`src/rtl/sb_gpio_irq_if.sv`:
```
// c101 system-bus (sb) slave bundle: independent read and write channels,
// each with a request handshake and a response handshake.
interface sb_gpio_irq_if;
    logic        sb_arvalid;
    logic        sb_arready;
    logic [31:0] sb_araddr;
    logic        sb_rvalid;
    logic        sb_rready;
    logic [31:0] sb_rdata;
    logic        sb_wvalid;
    logic        sb_wready;
    logic [31:0] sb_waddr;
    logic [31:0] sb_wdata;
    logic [3:0]  sb_wstrb;
    logic        sb_bvalid;
    logic        sb_bready;
    logic        sb_bresp;

    modport master (
        output sb_arvalid, sb_araddr, sb_rready,
        output sb_wvalid, sb_waddr, sb_wdata, sb_wstrb, sb_bready,
        input  sb_arready, sb_rvalid, sb_rdata,
        input  sb_wready, sb_bvalid, sb_bresp
    );

    modport slave (
        input  sb_arvalid, sb_araddr, sb_rready,
        input  sb_wvalid, sb_waddr, sb_wdata, sb_wstrb, sb_bready,
        output sb_arready, sb_rvalid, sb_rdata,
        output sb_wready, sb_bvalid, sb_bresp
    );
endinterface

```
`src/rtl/sb_gpio_irq.sv`:
```
// GPIO slave for the sb bus: per-pin direction, atomic set/clear of outputs,
// synchronized inputs and rising/falling edge interrupts with W1C status.
module sb_gpio_irq #(
    parameter int GPIO_W      = 16,
    parameter int SYNC_STAGES = 2
) (
    input  logic              sb_clk,
    input  logic              sb_rst,
    sb_gpio_irq_if.slave      bus,
    input  logic [GPIO_W-1:0] gpio_i,
    output logic [GPIO_W-1:0] gpio_o,
    output logic [GPIO_W-1:0] gpio_oe,
    output logic              irq
);

    typedef enum logic { R_IDLE, R_RESP } r_state_t;
    typedef enum logic { W_IDLE, W_RESP } w_state_t;

    localparam logic [2:0] IDX_IN     = 3'd0;
    localparam logic [2:0] IDX_OUT    = 3'd1;
    localparam logic [2:0] IDX_DIR    = 3'd2;
    localparam logic [2:0] IDX_SET    = 3'd3;
    localparam logic [2:0] IDX_CLR    = 3'd4;
    localparam logic [2:0] IDX_RISE   = 3'd5;
    localparam logic [2:0] IDX_FALL   = 3'd6;
    localparam logic [2:0] IDX_STATUS = 3'd7;

    r_state_t          r_state;
    w_state_t          w_state;
    logic              arready_q, rvalid_q, wready_q, bvalid_q, bresp_q;
    logic [31:0]       rdata_q;

    logic [GPIO_W-1:0] sync_q [SYNC_STAGES];
    logic [GPIO_W-1:0] sync_in, prev_in;
    logic [GPIO_W-1:0] out_q, dir_q, rise_en_q, fall_en_q, status_q;
    logic [GPIO_W-1:0] out_next, dir_next, rise_en_next, fall_en_next, status_next;
    logic [GPIO_W-1:0] rise, fall, w1c_mask;

    logic              ar_fire, w_fire, r_mapped, w_mapped;
    logic [2:0]        r_idx, w_idx;
    logic [31:0]       lane_mask32;
    logic [GPIO_W-1:0] lane_mask, wbits, rd_val;
    logic [31:0]       rd_word;
    logic              unused_bits;

    assign ar_fire  = arready_q & bus.sb_arvalid;
    assign w_fire   = wready_q & bus.sb_wvalid;
    assign r_mapped = (bus.sb_araddr[7:5] == 3'b000);
    assign w_mapped = (bus.sb_waddr[7:5] == 3'b000);
    assign r_idx    = bus.sb_araddr[4:2];
    assign w_idx    = bus.sb_waddr[4:2];

    assign lane_mask32 = {{8{bus.sb_wstrb[3]}}, {8{bus.sb_wstrb[2]}},
                          {8{bus.sb_wstrb[1]}}, {8{bus.sb_wstrb[0]}}};
    assign lane_mask   = lane_mask32[GPIO_W-1:0];
    assign wbits       = bus.sb_wdata[GPIO_W-1:0] & lane_mask;

    // Address bits outside [7:2] and data lanes above GPIO_W are don't-care.
    assign unused_bits = ^{bus.sb_araddr[31:8], bus.sb_araddr[1:0],
                           bus.sb_waddr[31:8], bus.sb_waddr[1:0],
                           bus.sb_wdata, lane_mask32};

    assign sync_in = sync_q[SYNC_STAGES-1];
    assign rise    = sync_in & ~prev_in & rise_en_q;
    assign fall    = ~sync_in & prev_in & fall_en_q;

    always_ff @(posedge sb_clk or posedge sb_rst) begin
        if (sb_rst) begin
            for (int i = 0; i < SYNC_STAGES; i++) sync_q[i] <= '0;
            prev_in <= '0;
        end else begin
            sync_q[0] <= gpio_i;
            for (int i = 1; i < SYNC_STAGES; i++) sync_q[i] <= sync_q[i-1];
            prev_in <= sync_in;
        end
    end

    always_comb begin
        out_next     = out_q;
        dir_next     = dir_q;
        rise_en_next = rise_en_q;
        fall_en_next = fall_en_q;
        w1c_mask     = '0;
        if (w_fire && w_mapped) begin
            case (w_idx)
                IDX_OUT:    out_next     = (out_q & ~lane_mask) | wbits;
                IDX_DIR:    dir_next     = (dir_q & ~lane_mask) | wbits;
                IDX_SET:    out_next     = out_q | wbits;
                IDX_CLR:    out_next     = out_q & ~wbits;
                IDX_RISE:   rise_en_next = (rise_en_q & ~lane_mask) | wbits;
                IDX_FALL:   fall_en_next = (fall_en_q & ~lane_mask) | wbits;
                IDX_STATUS: w1c_mask     = wbits;
                default:    ;
            endcase
        end
        // New events are ORed in after the clear, so a same-cycle set wins.
        status_next = (status_q & ~w1c_mask) | rise | fall;
    end

    always_ff @(posedge sb_clk or posedge sb_rst) begin
        if (sb_rst) begin
            out_q     <= '0;
            dir_q     <= '0;
            rise_en_q <= '0;
            fall_en_q <= '0;
            status_q  <= '0;
        end else begin
            out_q     <= out_next;
            dir_q     <= dir_next;
            rise_en_q <= rise_en_next;
            fall_en_q <= fall_en_next;
            status_q  <= status_next;
        end
    end

    always_comb begin
        rd_word = '0;
        case (r_idx)
            IDX_IN:     rd_val = sync_in;
            IDX_OUT:    rd_val = out_q;
            IDX_DIR:    rd_val = dir_q;
            IDX_RISE:   rd_val = rise_en_q;
            IDX_FALL:   rd_val = fall_en_q;
            IDX_STATUS: rd_val = status_q;
            default:    rd_val = '0;
        endcase
        if (r_mapped) rd_word[GPIO_W-1:0] = rd_val;
    end

    // Read data is captured from pre-write register values at the ar edge.
    always_ff @(posedge sb_clk or posedge sb_rst) begin
        if (sb_rst) begin
            r_state   <= R_IDLE;
            arready_q <= 1'b1;
            rvalid_q  <= 1'b0;
            rdata_q   <= '0;
        end else begin
            case (r_state)
                R_IDLE: if (ar_fire) begin
                    r_state   <= R_RESP;
                    arready_q <= 1'b0;
                    rvalid_q  <= 1'b1;
                    rdata_q   <= rd_word;
                end
                R_RESP: if (bus.sb_rready) begin
                    r_state   <= R_IDLE;
                    arready_q <= 1'b1;
                    rvalid_q  <= 1'b0;
                end
                default: r_state <= R_IDLE;
            endcase
        end
    end

    always_ff @(posedge sb_clk or posedge sb_rst) begin
        if (sb_rst) begin
            w_state  <= W_IDLE;
            wready_q <= 1'b1;
            bvalid_q <= 1'b0;
            bresp_q  <= 1'b0;
        end else begin
            case (w_state)
                W_IDLE: if (w_fire) begin
                    w_state  <= W_RESP;
                    wready_q <= 1'b0;
                    bvalid_q <= 1'b1;
                    bresp_q  <= ~w_mapped;
                end
                W_RESP: if (bus.sb_bready) begin
                    w_state  <= W_IDLE;
                    wready_q <= 1'b1;
                    bvalid_q <= 1'b0;
                end
                default: w_state <= W_IDLE;
            endcase
        end
    end

    assign bus.sb_arready = arready_q;
    assign bus.sb_rvalid  = rvalid_q;
    assign bus.sb_rdata   = rdata_q;
    assign bus.sb_wready  = wready_q;
    assign bus.sb_bvalid  = bvalid_q;
    assign bus.sb_bresp   = bresp_q;

    assign gpio_o  = out_q;
    assign gpio_oe = dir_q;
    assign irq     = |status_q;

endmodule

```
`src/flat_wrapper.sv`:
```
// flat-port wrapper written by rule: the top's interface ports become plain ports
module sb_gpio_irq_flat 
#(
    parameter int GPIO_W      = 16,
    parameter int SYNC_STAGES = 2
)
  (sb_clk, sb_rst, gpio_i, gpio_o, gpio_oe, irq, bus_sb_arvalid, bus_sb_araddr, bus_sb_rready, bus_sb_wvalid, bus_sb_waddr, bus_sb_wdata, bus_sb_wstrb, bus_sb_bready, bus_sb_arready, bus_sb_rvalid, bus_sb_rdata, bus_sb_wready, bus_sb_bvalid, bus_sb_bresp);
  sb_gpio_irq_if bus_i ();
  input  logic sb_clk;
  input  logic sb_rst;
  input  logic [GPIO_W-1:0] gpio_i;
  output logic [GPIO_W-1:0] gpio_o;
  output logic [GPIO_W-1:0] gpio_oe;
  output logic irq;
  input wire logic [$bits(bus_i.sb_arvalid)-1:0] bus_sb_arvalid;
  input wire logic [$bits(bus_i.sb_araddr)-1:0] bus_sb_araddr;
  input wire logic [$bits(bus_i.sb_rready)-1:0] bus_sb_rready;
  input wire logic [$bits(bus_i.sb_wvalid)-1:0] bus_sb_wvalid;
  input wire logic [$bits(bus_i.sb_waddr)-1:0] bus_sb_waddr;
  input wire logic [$bits(bus_i.sb_wdata)-1:0] bus_sb_wdata;
  input wire logic [$bits(bus_i.sb_wstrb)-1:0] bus_sb_wstrb;
  input wire logic [$bits(bus_i.sb_bready)-1:0] bus_sb_bready;
  output wire logic [$bits(bus_i.sb_arready)-1:0] bus_sb_arready;
  output wire logic [$bits(bus_i.sb_rvalid)-1:0] bus_sb_rvalid;
  output wire logic [$bits(bus_i.sb_rdata)-1:0] bus_sb_rdata;
  output wire logic [$bits(bus_i.sb_wready)-1:0] bus_sb_wready;
  output wire logic [$bits(bus_i.sb_bvalid)-1:0] bus_sb_bvalid;
  output wire logic [$bits(bus_i.sb_bresp)-1:0] bus_sb_bresp;
  assign bus_i.sb_arvalid = bus_sb_arvalid;
  assign bus_i.sb_araddr = bus_sb_araddr;
  assign bus_i.sb_rready = bus_sb_rready;
  assign bus_i.sb_wvalid = bus_sb_wvalid;
  assign bus_i.sb_waddr = bus_sb_waddr;
  assign bus_i.sb_wdata = bus_sb_wdata;
  assign bus_i.sb_wstrb = bus_sb_wstrb;
  assign bus_i.sb_bready = bus_sb_bready;
  assign bus_sb_arready = bus_i.sb_arready;
  assign bus_sb_rvalid = bus_i.sb_rvalid;
  assign bus_sb_rdata = bus_i.sb_rdata;
  assign bus_sb_wready = bus_i.sb_wready;
  assign bus_sb_bvalid = bus_i.sb_bvalid;
  assign bus_sb_bresp = bus_i.sb_bresp;
  sb_gpio_irq #(.GPIO_W(GPIO_W), .SYNC_STAGES(SYNC_STAGES)) u_core (.sb_clk(sb_clk), .sb_rst(sb_rst), .bus(bus_i), .gpio_i(gpio_i), .gpio_o(gpio_o), .gpio_oe(gpio_oe), .irq(irq));
endmodule
```
`config.mk`:
```
export PLATFORM = asap7
export DESIGN_NAME = sb_gpio_irq_flat
export DESIGN_NICKNAME = d
export VERILOG_FILES = /design/src/rtl/sb_gpio_irq_if.sv /design/src/rtl/sb_gpio_irq.sv /design/src/flat_wrapper.sv
export SDC_FILE = /design/constraint.sdc
export NUM_CORES = 1
export LEC_CHECK = 0
export ABC_CLOCK_PERIOD_IN_PS = 1120
export BUFFER_PORTS_ARGS = -buffer_cell BUFx2_ASAP7_75t_R
export CORE_ASPECT_RATIO = 0.9
export CORE_UTILIZATION = 51
export CORNER = WC
export CTS_CLUSTER_DIAMETER = 40
export DETAILED_ROUTE_END_ITERATION = 16
export PLACE_DENSITY = 0.83
export SYNTH_ARGS = -nofsm -noshare
export SYNTH_HDL_FRONTEND = slang
export SYNTH_SLANG_ARGS = --single-unit
export TNS_END_PERCENT = 50
```
`constraint.sdc`:
```
# times in ps, capacitances in fF
create_clock -name sb_clk -period 1120 [get_ports sb_clk]
set_input_delay 56 -clock sb_clk [delete_from_list [all_inputs] [get_ports sb_clk]]
set_output_delay 56 -clock sb_clk [all_outputs]
set_load 2 [all_outputs]
```
==> results.cfg, run 1 <==
[clock_network]
cts_root_buffer = BUFx4
clock_latency_ps = 126
clk_path_buf_depth = 2
ctsResizeCount = 0
cts.sinks = 151
post-cts-setup-buffer-count = 0
clk_pin_slew_ps = 24
ctsHoldBuffers = 74
htreeDepth = 4
cts_buffers = 17
cts_tree = done

[drt]
drc_errors = 0
final_antenna_net_count = 0
m4_length_um = 454
wl_um = 2610
wl_per_cell_um = 2.24
dr.pass1.iters = 4
first_iter_violations = 291
wl_m2_um = 820
vias = 8588
viasPerCell = 7.37
wl_m3_um = 1270

[placement]
place.gp.congestion = 0.573
dp_hpwl_um = 1750
port_buffers = 105
place_inst = 1050

[layout]
area_delta_synth_final_pct = 23.2
final-instance-count-excl-fill = 1165
fillerInstances = 1036
antenna_cells = 0
fin_nets = 1173
drive_above_1_share = 0.314

[outcome]
outcome = finished, final reports clean

[global_routing]
overflow = 0
grt_first_pass_wirelength_um = 4020
grtUsageTotal = 0.116
grt_pass1_vias = 7741
grt_max_degree = 65

[logic_synthesis]
synth_most_common_cell = DFFASRHQNx1
yosys.area.top_type = DFFASRHQNx1
synthTopCellsByCount = DFFASRHQNx1, INVx1, OA21x2, AO21x1, NAND2x1
syn-cell-area_sq_um = 109
avgSynthCellArea_sq_um = 0.150
synth.top_cell.area_share = 0.523
syn_inst = 727
synthTopCellsByArea = DFFASRHQNx1, OA21x2, INVx1
synth_seq_cells = 151
synthFlopType = DFFASRHQNx1
async_reset_ff_frac = 1.00
yosysWarnings = 1
seq_area_frac_synth = 0.523
ys_types = 36

[sta]
worst_pin_slew_ps = 272
period_share = 0.422
setup_tns_ps = 0
finalSetupViolations = 0
post-route-min-period_ps = 472
skew_ps = 8.74
relSlewSlack = 0.150
grt_setup_unrepaired = false
slew_violations = 0
max_freq_mhz = 2120
hold_viol = 0

[pwr]
clkPwrFrac = 0.383
cellLeakagePower_nw = 1350
seqPwrFrac = 0.390
p_per_area_nw_per_um2 = 2320
finalPower_mw = 0.313
comb_power_share = 0.228
swShare = 0.301
p_int_mw = 0.217
power_switching_mw = 0.0942
ir_drop_mv = 1.31

[worst_setup_path]
cp_max_fo = 3
r2r-end = u_core.fall_en_q[6]
reg2reg_slack_ps = 686
slowest_delay_ps = 109
arrival_ps = 416
crit_chain = AND4x1, AND5x1, NAND2x1, BUFx2
crit_path_top_delay_cell = DFFASRHQNx1
endpoint = irq
cp-startpoint = u_core.status_q[1]
crit_path_end_kind = primary output
path_class = flip-flop to primary output
reg2reg_depth = 4
start_kind = flip-flop
reg2reg_from = u_core.bus.sb_wready
cp.required_ps = 1064

[floorplan]
io_pins = 192
num_rows = 51
die_area_sq_um = 277
core_sq_um = 212
die_w_um = 17.4
dieHeight_um = 15.9
start_util = 0.516

[job]
max_cap_violations = 0

[min_path]
hold_path_class = input port to flip-flop
-- power groups by stage --
stage               Clock (mW)  Sequential, mW  Combinational, mW
floorplan                    0           0.124             0.0497
global placement             0           0.124             0.0654
detailed placement           0           0.124             0.0661
CTS                      0.120           0.122             0.0704
global route             0.124           0.123             0.0751
finish                   0.120           0.122             0.0712
-- metrics by stage --
| step | hold WS [ps] | setup slack [ps] | cell area, sq um | utilization |
|---|---|---|---|---|
| 4_1_cts | 1.32 | 650 | 134 | 0.632 |
| 6_report | 2.88 | 648 | 135 | 0.636 |
| 5_1_grt | 0.0373 | 636 | 135 | 0.636 |
| 2_1_floorplan | 37.1 | 144 | 117 | - |
| 3_3_place_gp | 62.8 | 602 | 123 | 0.581 |
| 3_5_place_dp | 62.9 | 605 | 123 | 0.581 |
-- area by class of cell --
cell class              instances  area [sq um]  share of cell area
clock inverters                 4         0.321             0.00238
tie cells                     167          7.30              0.0542
clock buffers                  27          5.06              0.0376
repair buffers                192          14.0               0.104
well taps                     102          2.97              0.0221
inverters                     130          5.77              0.0429
multi-input cells             392          42.0               0.312
flip-flops and latches        151          57.2               0.425
-- logic make-up after synthesis --
group,Yosys count,share of synthesized area
AOI/OAI and AO/OA,221,0.230
buffers and inverters,182,0.0919
DFF,151,0.523
other,2,0.000800
and+or+nand+nor,171,0.154
-- routing by layer --
metal,track usage,part of all wire
M2,0.273,0.31
M3,0.229,0.48
M4,0.0455,0.17
M5,0.0246,0.026
M6,0,0
M7,0,0
-- how the worst min path moves through the flow --
stage                startpoint            endpoint  slack [ps]  depth (start not counted)
2_1_floorplan         gpio_i[0]   u_core.sync_q[16]          37                          0
3_3_place_gp          gpio_i[2]   u_core.sync_q[18]          63                          1
3_5_place_dp          gpio_i[5]   u_core.sync_q[21]          63                          1
4_1_cts         bus_sb_wdata[3]   u_core.gpio_oe[3]           1                          3
5_1_grt        bus_sb_wdata[13]  u_core.gpio_oe[13]        0.04                          3
6_report       bus_sb_wdata[12]  u_core.gpio_oe[12]           3                          3
-- registers in the layout, indices dropped and copies added (netlist names) --
name / cells
u_core.bus.sb_arready: 1
u_core.bus.sb_bresp: 1
u_core.bus.sb_bvalid: 1
u_core.bus.sb_rdata: 16
u_core.bus.sb_rvalid: 1
u_core.bus.sb_wready: 1
u_core.fall_en_q: 16
u_core.gpio_o: 16
u_core.gpio_oe: 16
u_core.prev_in: 16
u_core.r_state: 1
u_core.rise_en_q: 16
u_core.status_q: 16
u_core.sync_in: 16
u_core.sync_q: 16
u_core.w_state: 1
-- placed cells by master (no fill, tap or decap) --
cell / instances
AND2x2: 6
AND3x1: 2
AND3x4: 1
AND4x1: 19
AND5x1: 18
AND5x2: 3
AO211x2: 2
AO21x1: 57
AO221x1: 15
AO221x2: 10
AO222x2: 3
AO22x1: 3
AO22x2: 3
AO32x1: 14
BUFx10: 21
BUFx2: 192
BUFx3: 2
BUFx4: 1
BUFx8: 3
DFFASRHQNx1: 151
INVx1: 126
INVx2: 3
INVx3: 3
INVx4: 1
INVx5: 1
NAND2x1: 43
NAND3x1: 1
NOR2x1: 32
NOR2x2: 2
NOR3x1: 2
OA211x2: 6
OA21x2: 69
OAI21x1: 19
OAI22x1: 20
OR2x2: 2
OR3x1: 38
OR5x1: 2
TIEHIx1: 151
TIELOx1: 16
-- worst max-delay path, delay by kind of cell (launching register included) --
family | cells | cell delay, ps
buffers and inverters | 1 | 36
DFF | 1 | 109
and+or+nand+nor | 3 | 145
(Power assumes the default switching activity.)
==> inputs of run 2 (changes only) <==
- ABC_CLOCK_PERIOD_IN_PS: 1120 -> 440
- clock period: 1120 -> 440 ps (I/O delays scaled with it)
==> results.cfg, run 2 (synthesis gave the netlist of run 1 again) <==
[sta]
period_share = 0.981
max_freq_mhz = 2320
finalSetupViolations = 0
skew_ps = 7.59
hold_ws_ps = 3.42
grt_setup_unrepaired = true
relSlewSlack = 0.365
hold_viol = 0
slew_violations = 0
post-route-min-period_ps = 431
worst_pin_slew_ps = 203
setup_tns_ps = 0

[worst_setup_path]
reg2reg_depth = 4
slowest_delay_ps = 105
crit_chain = AND4x1, AND5x1, NAND2x1, BUFx2
cp_max_fo = 3
start_kind = flip-flop
r2r-end = u_core.fall_en_q[7]
reg2reg_slack_ps = 10
arrival_ps = 409
cp-startpoint = u_core.status_q[14]
cp.required_ps = 418
crit_path_top_delay_cell = DFFASRHQNx1
worst-path-buf-inv = 1
reg2reg_from = u_core.bus.sb_wready
crit_path_end_kind = primary output
path_class = flip-flop to primary output
endpoint = irq
cp_top_family = simple AND/OR/NAND/NOR gates
path_depth = 4

[floorplan]
die_area_sq_um = 277
start_util = 0.516
core_sq_um = 212
die_w_um = 17.4
io_pins = 192
num_rows = 51
dieHeight_um = 15.9

[pwr]
clkPwrFrac = 0.371
ir_drop_mv = 3.03
power_switching_mw = 0.253
comb_power_share = 0.241
swShare = 0.316
seqPwrFrac = 0.387
p_per_area_nw_per_um2 = 5650
cellLeakagePower_nw = 1470
p_int_mw = 0.546

[drt]
wl_um = 2770
dr.pass1.iters = 4
wl_per_cell_um = 2.19
wl_m2_um = 821
vias = 8851
viasPerCell = 7.01
wl_m3_um = 1380
m4_length_um = 486
drc_errors = 0
final_antenna_net_count = 0
first_iter_violations = 246

[clock_network]
clock_latency_ps = 126
htreeDepth = 4
cts_tree = done
cts.sinks = 151
clk_pin_slew_ps = 24
clk_path_buf_depth = 2
cts_root_buffer = BUFx4
cts_buffers = 17

[placement]
port_buffers = 105
place.gp.congestion = 0.588
dp_hpwl_um = 1860

[layout]
fin_nets = 1269
final_cell_mix = BUFx2, DFFASRHQNx1, TIEHIx1, INVx1, OA21x2
area_delta_synth_final_pct = 29.7
drive_above_1_share = 0.372
antenna_cells = 0
layout_commonest_cell = BUFx2

[global_routing]
grt_first_pass_wirelength_um = 4260
grtUsageTotal = 0.124
overflow = 0
grt_pass1_vias = 8255
grt_max_degree = 56

[outcome]
outcome = finished, final reports clean

[min_path]
hold_path_class = input port to flip-flop

[job]
max_cap_violations = 0
## run 2: cell count changes in the layout (fill, tap and decap cells not counted)
cell,previous run,this run
BUFx5,0,1
BUFx2,192,282
BUFx6f,0,2
BUFx3,2,4
INVx4,1,5
INVx3,3,1
INVx6,0,2
BUFx10,21,19
## run 2: worst reg2reg max path, stage by stage, from the launching register on
cell         delay (ps)
DFFASRHQNx1         122
INVx2                50
AND5x2              108
NAND2x1              80
OA21x2               60
## run 2: layer usage
metal / GRT usage / part of all wire
M2: 0.272 / 0.30
M3: 0.254 / 0.50
M4: 0.0509 / 0.18
M5: 0.0306 / 0.028
M6: 0 / 0
M7: 0 / 0
## run 2: stage by stage
stage | instance area [sq um] | setup slack, ps | power (mW) | cells | utilization
final | 142 | 8.56 | 0.801 | 1262 | 0.669
after global routing | 142 | -1.52 | 0.823 | 1262 | 0.669
after CTS | 141 | 1.85 | 0.798 | 1254 | 0.667
after detailed placement | 125 | 26.0 | 0.485 | 1069 | 0.589
after global placement | 125 | 29.1 | 0.482 | 1069 | 0.589
after floorplan | 117 | 65.1 | 0.438 | 892 | -
## run 2: worst min path at each step
stage                     from                end  depth (start not counted)
2_1_floorplan        gpio_i[0]  u_core.sync_q[16]                          0
3_3_place_gp         gpio_i[6]  u_core.sync_q[22]                          1
3_5_place_dp        gpio_i[13]  u_core.sync_q[29]                          1
4_1_cts        bus_sb_wstrb[1]  u_core.gpio_o[11]                          4
5_1_grt        bus_sb_wstrb[1]  u_core.gpio_o[11]                          4
6_report       bus_sb_waddr[3]   u_core.gpio_o[8]                          4
## run 2: power groups by stage
stage / Clock (mW) / Combinational (mW) / Sequential (mW)
after floorplan: 0 / 0.125 / 0.312
after global placement: 0 / 0.167 / 0.315
after detailed placement: 0 / 0.169 / 0.315
after CTS: 0.297 / 0.190 / 0.310
after global routing: 0.308 / 0.203 / 0.312
final: 0.297 / 0.193 / 0.310
## run 2: cell type report
cell class,count,area [sq um]
inverter,130,5.80
clock buffer,24,4.48
tie,167,7.30
clock inverter,8,0.729
fill,1039,70.1
sequential,151,57.2
multi-input combinational,392,42.0
tap,102,2.97
timing repair buffer,288,21.3
## run 2: what timing repair did
| item | CTS | global route |
|---|---|---|
| setup endpoints to repair | 0 | 7 |
| hold buffers | 153 | 0 |
| hold endpoints to repair | 168 | 0 |
| setup buffers | 0 | 8 |
==> inputs of run 3 (changes only) <==
- CAP_MARGIN: default -> 10
- CORE_MARGIN: default -> 2
==> results.cfg, run 3 (synthesis gave the netlist of run 1 again) <==
[outcome]
outcome = finished, final reports clean

[layout]
final_cell_mix = BUFx2, DFFASRHQNx1, TIEHIx1, INVx1, OA21x2
drive_above_1_share = 0.376
area_delta_synth_final_pct = 30.2
antenna_cells = 0
fin_nets = 1278
layout_commonest_cell = BUFx2

[pwr]
cellLeakagePower_nw = 1470
ir_drop_mv = 3.58
p_per_area_nw_per_um2 = 5540

[placement]
port_buffers = 105
dp_hpwl_um = 1980
place.gp.congestion = 0.581
post-place-ws_ps = 23.3

[floorplan]
die_w_um = 19.4
io_pins = 192
start_util = 0.528
core_sq_um = 207
dieHeight_um = 17.9
die_area_sq_um = 348
num_rows = 50

[global_routing]
grt_first_pass_wirelength_um = 4400
grt_max_degree = 51
grtUsageTotal = 0.0993
overflow = 0
grt_pass1_vias = 7974

[sta]
setup_slack_ps = 7.88
finalSetupViolations = 0
setup_tns_ps = 0
slew_violations = 0
post-route-min-period_ps = 432
relSlewSlack = 0.374
period_share = 0.982
hold_viol = 0
worst_pin_slew_ps = 200
skew_ps = 8.71
max_freq_mhz = 2310
grt_setup_unrepaired = false

[worst_setup_path]
cp_max_fo = 18
crit_path_end_kind = flip-flop
cp.required_ps = 555
path_class = flip-flop to flip-flop
start_kind = flip-flop
arrival_ps = 547

[drt]
wl_per_cell_um = 2.30
wl_m3_um = 1440
drc_errors = 0
vias = 8952
m4_length_um = 494
wl_um = 2920
wl_m2_um = 902
first_iter_violations = 319
dr.pass1.iters = 4
final_antenna_net_count = 0
viasPerCell = 7.05

[clock_network]
clock_latency_ps = 128
cts_root_buffer = BUFx4
htreeDepth = 4
clk_pin_slew_ps = 25
clk_path_buf_depth = 2
cts_buffers = 17
cts_tree = done
cts.sinks = 151

[min_path]
hold_path_class = input port to flip-flop

[job]
max_cap_violations = 0
run 3: per-layer routing:
| metal | global-route usage | share of wire |
|---|---|---|
| M4 | 0.0484 | 0.17 |
| M7 | 0 | 0 |
| M6 | 0 | 0.00069 |
| M2 | 0.215 | 0.31 |
| M5 | 0.0216 | 0.028 |
| M3 | 0.201 | 0.49 |
run 3: cell type report:
cell class,instances,area (sq um)
tie cells,167,7.30
clock inverters,13,1.40
clock buffers,19,3.72
well taps,100,2.92
fillers,972,64.6
repair buffers,297,22.0
inverters,130,5.80
multi-input cells,392,42.0
flip-flops and latches,151,57.2
run 3: metrics by stage:
| step | hold WS (ps) | area (sq um) | instances | util | total power [mW] |
|---|---|---|---|---|---|
| after floorplan | 3.14 | 117 | 892 | - | 0.438 |
| after global placement | 28.8 | 125 | 1066 | 0.603 | 0.483 |
| after detailed placement | 28.9 | 125 | 1066 | 0.603 | 0.486 |
| after CTS | 0.535 | 141 | 1255 | 0.683 | 0.784 |
| after global routing | 0.922 | 142 | 1269 | 0.688 | 0.812 |
| final | 5.90 | 142 | 1269 | 0.688 | 0.789 |
run 3: power breakdown:
part           internal [mW]  switching, mW
logic                 0.0899          0.104
registers              0.286         0.0229
clock network          0.150          0.134
run 3: final timing paths:
check / start / endpoint / slack [ps] / depth (start not counted)
worst max register to register: u_core.bus.sb_wready / u_core.fall_en_q[1] / 8 / 4
worst min-delay path: bus_sb_rready / u_core.bus.sb_rvalid / 6 / 6
min in group asynchronous: sb_rst / u_core.bus.sb_arready / 7 / 6
max in group asynchronous: sb_rst / u_core.bus.sb_wready / 305 / 7
worst max-delay path: u_core.bus.sb_wready / u_core.fall_en_q[1] / 8 / 4
worst min register to register: u_core.sync_q[29] / u_core.sync_in[13] / 62 / 1
run 3: repair_timing:
item,in CTS,in global routing
endpoints found under the setup margin,0,1
setup buffers,0,12
endpoints found under the hold margin,153,2
hold buffers,157,2
run 3: worst max-delay path, cell delays in order (launching register included):
cell	delay, ps
DFFASRHQNx1	123
INVx2	50
AND5x2	106
NAND2x1	77
OA21x2	58
